==> config.mk <==
export PLATFORM = ihp-sg13g2
export DESIGN_NAME = led_chaser
export DESIGN_NICKNAME = d
export VERILOG_FILES = /design/src/rtl/led_chaser.sv
export SDC_FILE = /design/constraint.sdc
export NUM_CORES = 1
export LEC_CHECK = 0
export BUFFER_PORTS_ARGS = -buffer_cell sg13g2_buf_4
export CAP_MARGIN = 40
export CORE_ASPECT_RATIO = 1.5
export CORE_MARGIN = 24
export CORE_UTILIZATION = 55
export CTS_CLUSTER_DIAMETER = 100
export DETAILED_ROUTE_END_ITERATION = 12
export HOLD_SLACK_MARGIN = 0.08
export PLACE_DENSITY = 0.88
export SYNTH_ARGS = -nofsm -noshare
export SYNTH_HDL_FRONTEND = slang
export SYNTH_SLANG_ARGS = --single-unit
==> constraint.sdc <==
create_clock -name clk -period 2.05 [get_ports clk]
set_clock_uncertainty 0.15 [all_clocks]
set_input_delay 0.205 -clock clk [delete_from_list [all_inputs] [get_ports clk]]
set_output_delay 0.205 -clock clk [all_outputs]
set_load 0.1 [all_outputs]
==> src/rtl/led_chaser.sv <==
// led_chaser: N_LEDS pattern generator advancing once per (period+1) enabled
// clk cycles. Supports rotate left/right, bounce (ping-pong) and binary count.
module led_chaser #(
    parameter int unsigned N_LEDS = 4,
    parameter int unsigned DIV_W  = 24
) (
    input  logic              clk,
    input  logic              rst,
    input  logic              en,
    input  logic [1:0]        mode,
    input  logic [DIV_W-1:0]  period,
    output logic [N_LEDS-1:0] leds,
    output logic              tick,
    output logic              alive
);

    localparam logic [1:0] MODE_ROL    = 2'b00;
    localparam logic [1:0] MODE_ROR    = 2'b01;
    localparam logic [1:0] MODE_BOUNCE = 2'b10;
    localparam logic [1:0] MODE_COUNT  = 2'b11;

    localparam logic [0:0] DIR_UP   = 1'b0;
    localparam logic [0:0] DIR_DOWN = 1'b1;

    localparam logic [N_LEDS-1:0] LEDS_RESET = N_LEDS'(1);

    logic [DIV_W-1:0]  div_cnt_q, div_cnt_d;
    logic [N_LEDS-1:0] leds_q, leds_d;
    logic [0:0]        dir_q, dir_d;
    logic              tick_q, tick_d;

    logic              step;
    logic              leds_onehot;
    logic [N_LEDS-1:0] leds_rol;
    logic [N_LEDS-1:0] leds_ror;

    // Divider: step when the count reaches (or has passed) period; hold when paused
    always_comb begin
        div_cnt_d = div_cnt_q;
        step      = 1'b0;
        if (en) begin
            if (div_cnt_q >= period) begin
                div_cnt_d = '0;
                step      = 1'b1;
            end else begin
                div_cnt_d = div_cnt_q + DIV_W'(1);
            end
        end
    end

    // Pattern helpers: one-hot detect and the two rotations
    always_comb begin
        leds_onehot = (leds_q != '0) && ((leds_q & (leds_q - N_LEDS'(1))) == '0);
        leds_rol    = {leds_q[N_LEDS-2:0], leds_q[N_LEDS-1]};
        leds_ror    = {leds_q[0], leds_q[N_LEDS-1:1]};
    end

    // Next pattern and direction; shift modes recover to 0..01 if not one-hot
    always_comb begin
        leds_d = leds_q;
        dir_d  = dir_q;
        tick_d = step;
        if (step) begin
            if (mode == MODE_COUNT) begin
                leds_d = leds_q + N_LEDS'(1);
            end else if (!leds_onehot) begin
                leds_d = LEDS_RESET;
                dir_d  = DIR_UP;
            end else begin
                case (mode)
                    MODE_ROL: leds_d = leds_rol;
                    MODE_ROR: leds_d = leds_ror;
                    MODE_BOUNCE: begin
                        if (dir_q == DIR_UP && leds_q[N_LEDS-1]) begin
                            dir_d  = DIR_DOWN;
                            leds_d = leds_q >> 1;
                        end else if (dir_q == DIR_DOWN && leds_q[0]) begin
                            dir_d  = DIR_UP;
                            leds_d = leds_q << 1;
                        end else if (dir_q == DIR_UP) begin
                            leds_d = leds_q << 1;
                        end else begin
                            leds_d = leds_q >> 1;
                        end
                    end
                    default: leds_d = leds_q;
                endcase
            end
        end
    end

    // State registers with asynchronous active-high reset
    always_ff @(posedge clk or posedge rst) begin
        if (rst) begin
            div_cnt_q <= '0;
            leds_q    <= LEDS_RESET;
            dir_q     <= DIR_UP;
            tick_q    <= 1'b0;
        end else begin
            div_cnt_q <= div_cnt_d;
            leds_q    <= leds_d;
            dir_q     <= dir_d;
            tick_q    <= tick_d;
        end
    end

    assign leds  = leds_q;
    assign tick  = tick_q;
    assign alive = 1'b1;

endmodule

==> impl_metrics.py, run 1 <==
metrics = {
    "placement": {
        "dp_hpwl_mm": 5.95,
        "portBuffers": 33,
        "dp.cells": 328,
        "place_area_mm2": 0.00444,
        "gp_congestion": 0.493,
    },
    "synthesis": {
        "synth_area_mm2": 0.00393,
        "synth_xor_area_share_pct": 8.50,
        "synthMuxAreaShare_pct": 0,
        "yosysUniqueCellTypes": 28,
        "syn_inst": 291,
        "synth_comb_area_leader": "simple AND/OR/NAND/NOR gates",
        "synthSimpleGateAreaFrac_pct": 32.6,
        "yosys_warnings": 1,
        "syn-mean-instance-area_um2": 13.5,
        "synthFlopType": "dfrbpq_1",
        "synth-seq-cells": 30,
        "syn_nets": 320,
        "synth_compound_area_share_pct": 16.1,
        "seq_area_frac_synth_pct": 37.4,
    },
    "cts": {
        "cts_tree": "built",
        "numCtsBuffers": 9,
        "insertion_delay_ns": 0.22,
        "cts_sinks": 30,
        "clockBufferDepth": 2,
        "ctsRootBufferMaster": "buf_4",
        "htree_levels": 3,
        "clk_pin_slew_ns": 0.04,
    },
    "timing": {
        "fanout_violations": 0,
        "max_slew_margin_pct": 89.6,
        "finalCritPeriodShare_pct": 96.5,
        "slew_viol_final": 0,
        "tightest_slew_ns": 0.261,
        "rsz0062_at_grt": "true",
        "period_minus_slack_ns": 1.98,
        "finalHoldViolations": 0,
        "fmax_mhz": 505,
        "setup_viol": 0,
    },
    "grt": {
        "first_global_vias": 2014,
        "grt_pass1_wl_mm": 12.2,
        "grt_use_total_pct": 5.98,
        "grt_overflow": 0,
        "grt_max_degree": 9,
        "grt_antenna_before_repair": 0,
    },
    "routing": {
        "ant_nets": 0,
        "first_pass_iters": 4,
        "drt_iter0_drc": 128,
        "detail_route.wl_per_cell_um": 21.6,
        "wl_metal2_mm": 4.31,
        "vias": 2137,
        "metal3_length_mm": 2.77,
        "drc": 0,
        "wl_metal4_um": 404,
        "avgViaCountPerCell": 6.18,
        "wirelength_mm": 7.48,
    },
    "die": {
        "dieArea_mm2": 0.0177,
        "die_y_um": 152,
        "io_pins": 35,
        "tap_cells": 0,
        "die_w_um": 117,
        "start_util_pct": 58.3,
        "rows": 26,
        "core_mm2": 0.00675,
    },
    "pwr": {
        "p_int_uw": 1300,
        "max-vdd-ir-drop_v": 0.00307,
        "combPwrFrac_pct": 31.9,
        "swShare_pct": 30.9,
        "p_sw_uw": 582,
        "leakagePower_uw": 0.153,
        "power_density_mw_per_mm2": 406,
        "p_clk_share_pct": 15.9,
        "totalPowerFinal_uw": 1880,
        "pwr-share-seq_pct": 52.2,
    },
    "setup_path": {
        "cp_slowest_cell": "dlygate4sd3_1",
        "reg2reg_depth": 8,
        "reg2reg_from": "div_cnt_q[2]",
        "start_kind": "input port",
        "critPathKind": "input port to flip-flop",
        "cp_top_family": "simple AND/OR/NAND/NOR gates",
        "cp_max_fo": 6,
        "arrival_ns": 1.92,
        "r2r_setup_slack_ns": 0.22,
        "r2r-end": "div_cnt_q[23]",
        "cpMostUsedCell": "nand3_1",
        "cp.required_ns": 1.99,
        "cp-end-kind": "flip-flop",
        "path_cells": "dlygate4sd3_1 -> buf_4 -> nand3_1 -> nor3_2 -> nand3_1 -> nor3_1 -> and4_2 -> nand4_1 -> o21ai_1 -> nor2b_2",
        "slowest_delay_ns": 0.35,
        "cp_num_buf_inv": 2,
    },
    "cells_and_area": {
        "final-instance-count-excl-fill": 346,
        "drive_gt1_share_pct": 14.2,
        "multi_input_area_mm2": 0.00225,
        "nets": 375,
        "syn2layout_area_growth_pct": 18.1,
        "n_fill_cell": 364,
        "regArea_mm2": 0.00147,
        "final_util_pct": 68.8,
        "antenna_cells": 0,
        "fin_area_mm2": 0.00464,
    },
    "min_path": {
        "hp-class": "input port to async pin",
    },
    "outcome": {
        "status": "finished, final reports clean",
    },
    "job": {
        "maxCapViolCount": 0,
    },
}
-- metal layers --
metal   vias to the layer above  track usage [%]  share of wire [%]
Metal4                        0           0.0776                5.4
Metal1                     1130                -                  -
Metal2                      936             17.2                 58
Metal3                       71             7.75                 37
Metal5                        -                0                  0
-- per-stage QoR --
| step | TNS (ns) | setup slack, ns | hold slack, ns |
|---|---|---|---|
| finish | 0 | 0.0715 | 0.141 |
| global route | -0.0137 | -0.0137 | 0.142 |
| CTS | 0 | 0.0712 | 0.143 |
| detailed placement | 0 | 0.195 | 0.192 |
| global placement | 0 | 0.195 | 0.183 |
| floorplan | 0 | 0.366 | 0.165 |
-- cells by family (layout without fill, tap and decap cells) --
kind of cell | after synthesis | after routing
AO/OA/AOI/OAI | 62 | 62
XOR/XNOR | 23 | 23
buffers and inverters | 33 | 88
flip-flops | 30 | 30
other | 1 | 1
AND/OR/NAND/NOR | 142 | 142
-- cells in the final DEF (no fill, tap or decap), types with 14 or more instances in the layout --
| master | Yosys | layout |
|---|---|---|
| inv_1 | 22 | 24 |
| nand2b_1 | 24 | 24 |
| buf_4 | 0 | 42 |
| dfrbpq_1 | 30 | 30 |
| a21oi_1 | 17 | 17 |
| o21ai_1 | 28 | 28 |
| nor2_1 | 25 | 25 |
| nand2_1 | 23 | 23 |
| nor2b_1 | 20 | 20 |
| xor2_1 | 14 | 14 |
| buf_1 | 9 | 18 |
-- worst max path at each step --
| stage | from | end | slack, ns | depth (start not counted) |
|---|---|---|---|---|
| after floorplan | leds[2] | leds[0] | 0.37 | 8 |
| after global placement | period[11] | div_cnt_q[1] | 0.20 | 10 |
| after detailed placement | period[11] | div_cnt_q[1] | 0.20 | 10 |
| after CTS | en | div_cnt_q[23] | 0.07 | 10 |
| after global routing | en | div_cnt_q[23] | -0.01 | 10 |
| final | en | div_cnt_q[23] | 0.07 | 10 |
-- flip-flops by register name, summed over array words and instances, names as in the netlist --
signal / flops
dir_q: 1
div_cnt_q: 24
leds: 4
tick: 1
-- area by class of cell --
cell class / count / area share (%)
flip-flops and latches: 30 / 31.7
tie cells: 1 / 0.156
clock buffers: 9 / 2.81
multi-input cells: 227 / 48.5
clock inverters: 2 / 0.235
inverters: 22 / 2.58
repair buffers: 55 / 14.1
-- power groups by stage --
stage / Sequential (µW) / Clock, µW / Combinational, µW
after floorplan: 1050 / 0 / 363
after global placement: 988 / 0 / 579
after detailed placement: 992 / 0 / 587
after CTS: 984 / 306 / 594
after global routing: 995 / 333 / 657
final: 984 / 299 / 602
-- timing repair --
item | in CTS | in global routing
setup endpoints to repair | 0 | 2
hold buffers | 1 | 0
resized for setup | 0 | 0
hold endpoints to repair | 1 | 0
setup buffers | 0 | 6
-- cells in the mapped netlist, types with 12 or more instances --
| library cell | n | area share, % |
|---|---|---|
| a21oi_1 | 17 | 3.9 |
| dfrbpq_1 | 30 | 37 |
| inv_1 | 22 | 3.0 |
| nand2_1 | 23 | 4.2 |
| nand2b_1 | 24 | 5.5 |
| nand3_1 | 12 | 2.8 |
| nand4_1 | 12 | 3.3 |
| nor2_1 | 25 | 4.6 |
| nor2b_1 | 20 | 4.6 |
| o21ai_1 | 28 | 6.5 |
| xor2_1 | 14 | 5.2 |
(Power assumes the default switching activity.)
==> inputs of run 2 (changes only) <==
--- a/config.mk
+++ b/config.mk
@@ -14,6 +14,7 @@
 export DETAILED_ROUTE_END_ITERATION = 12
 export HOLD_SLACK_MARGIN = 0.08
 export PLACE_DENSITY = 0.88
+export RECOVER_POWER = 100
 export SYNTH_ARGS = -nofsm -noshare
 export SYNTH_HDL_FRONTEND = slang
 export SYNTH_SLANG_ARGS = --single-unit
==> impl_metrics.py, run 2 (synthesized netlist as in run 1, its figures left out) <==
metrics = {
    "setup_path": {
        "slowest_delay_ns": 0.35,
        "cp_num_buf_inv": 2,
        "r2r-end": "div_cnt_q[23]",
        "arrival_ns": 1.92,
        "critPathKind": "input port to flip-flop",
        "reg2reg_from": "div_cnt_q[2]",
        "cp-end-kind": "flip-flop",
        "cp.required_ns": 1.99,
        "reg2reg_depth": 8,
        "cp_slowest_cell": "dlygate4sd3_1",
        "path_cells": "dlygate4sd3_1 -> buf_4 -> nand3_1 -> nor3_2 -> nand3_1 -> nor3_1 -> and4_2 -> nand4_1 -> o21ai_1 -> nor2b_2",
        "cpMostUsedCell": "nand3_1",
        "r2r_setup_slack_ns": 0.22,
        "start_kind": "input port",
        "cp_max_fo": 6,
        "cp_top_family": "simple AND/OR/NAND/NOR gates",
    },
    "timing": {
        "fanout_violations": 0,
        "setup_tns_ns": 0,
        "slew_viol_final": 0,
        "setup_viol": 0,
        "rsz0062_at_grt": "true",
        "finalCritPeriodShare_pct": 96.4,
        "period_minus_slack_ns": 1.98,
        "max_slew_margin_pct": 83.0,
        "tightest_slew_ns": 0.426,
        "hold_ws_ns": 0.158,
        "fmax_mhz": 506,
        "finalHoldViolations": 0,
    },
    "die": {
        "start_util_pct": 58.3,
        "die_w_um": 117,
        "die_y_um": 152,
        "dieArea_mm2": 0.0177,
        "rows": 26,
        "io_pins": 35,
        "core_mm2": 0.00675,
        "tap_cells": 0,
    },
    "job": {
        "maxCapViolCount": 0,
    },
    "placement": {
        "portBuffers": 33,
        "dp_hpwl_mm": 5.95,
        "gp_congestion": 0.493,
        "dp.cells": 328,
        "place_area_mm2": 0.00444,
    },
    "pwr": {
        "totalPowerFinal_uw": 1860,
        "max-vdd-ir-drop_v": 0.00342,
        "swShare_pct": 31.2,
        "pwr-share-seq_pct": 52.9,
        "p_sw_uw": 579,
        "power_density_mw_per_mm2": 404,
        "combPwrFrac_pct": 31.0,
        "leakagePower_uw": 0.154,
        "p_int_uw": 1280,
        "p_clk_share_pct": 16.1,
    },
    "grt": {
        "grt_pass1_wl_mm": 12.2,
        "grt_antenna_before_repair": 0,
        "grt_max_degree": 9,
        "first_global_vias": 2014,
        "grt_use_total_pct": 5.98,
        "grt_overflow": 0,
    },
    "cts": {
        "htree_levels": 3,
        "cts_tree": "built",
        "clockBufferDepth": 2,
        "clk_pin_slew_ns": 0.04,
        "insertion_delay_ns": 0.22,
        "cts_sinks": 30,
        "numCtsBuffers": 9,
        "ctsRootBufferMaster": "buf_4",
    },
    "cells_and_area": {
        "fin_area_mm2": 0.00460,
        "largest_reg_flops": 24,
        "antenna_cells": 0,
        "final-instance-count-excl-fill": 346,
        "syn2layout_area_growth_pct": 17.1,
        "nets": 375,
        "mostFrequentLayoutCell": "buf_4",
        "mostFrequentLayoutCells": "buf_4, dfrbpq_1, o21ai_1, nor2_1",
        "top_register": "div_cnt_q",
        "drive_gt1_share_pct": 12.1,
    },
    "outcome": {
        "status": "finished, final reports clean",
    },
    "min_path": {
        "holdPathEnd": "dir_q",
        "hp-class": "input port to flip-flop",
        "hp-start": "mode[1]",
        "hold_depth": 5,
    },
    "routing": {
        "wl_metal4_um": 412,
        "vias": 2147,
        "drc": 0,
        "wirelength_mm": 7.49,
        "metal3_length_mm": 2.79,
        "avgViaCountPerCell": 6.21,
        "detail_route.wl_per_cell_um": 21.7,
        "first_pass_iters": 5,
        "wl_metal2_mm": 4.30,
        "drt_iter0_drc": 121,
        "ant_nets": 0,
    },
}
==> run 2: changes by cell type in the layout (fill, tap and decap cells not counted) <==
cell | previous run | this run
dlygate4sd2_1 | 0 | 1
buf_2 | 3 | 2
buf_1 | 18 | 24
buf_4 | 42 | 36
==> run 2: worst min-delay path, stage by stage <==
cell     delay (ns)
buf_4          0.07
nand2_1        0.07
a21oi_1        0.05
nand4_1        0.05
nand2_1        0.05
==> run 2: final cells by class <==
type	count	area [µm²]
flip-flops and latches	30	1470
tie cells	1	7.26
multi-input cells	227	2250
clock buffers	9	131
repair buffers	55	615
fillers	365	2140
inverters	22	120
clock inverters	2	10.9
==> run 2: how the worst max path moves through the flow <==
stage / startpoint / to / slack, ns / cells after the start
floorplan: leds[2] / leds[0] / 0.37 / 8
global placement: period[11] / div_cnt_q[1] / 0.20 / 10
detailed placement: period[11] / div_cnt_q[1] / 0.20 / 10
CTS: en / div_cnt_q[23] / 0.07 / 10
global route: en / div_cnt_q[23] / -0.01 / 10
finish: en / div_cnt_q[23] / 0.07 / 10
==> run 2: per-layer routing <==
layer	global-route usage [%]	vias up	share of wire, %
Metal5	0	-	0
Metal4	0.0776	0	5.5
Metal3	7.75	76	37
Metal2	17.2	941	57
Metal1	-	1130	-
==> run 2: repair_timing <==
action,in CTS,in global routing
hold buffers,1,0
resized for setup,0,0
endpoints found under the setup margin,0,2
endpoints found under the hold margin,1,0
setup buffers,0,6
==> run 2: per-stage QoR <==
stage	utilization (%)	setup slack (ns)
6_report	68.2	0.0738
5_1_grt	68.2	-0.0137
4_1_cts	68.1	0.0712
3_5_place_dp	65.8	0.195
3_3_place_gp	65.8	0.195
2_1_floorplan	-	0.366
==> run 2: power by group through the flow <==
stage / Sequential [µW] / Combinational, µW / Clock [µW]
after floorplan: 1050 / 363 / 0
after global placement: 988 / 579 / 0
after CTS: 984 / 594 / 306
final: 983 / 576 / 299
after global routing: 994 / 632 / 333
after detailed placement: 992 / 587 / 0
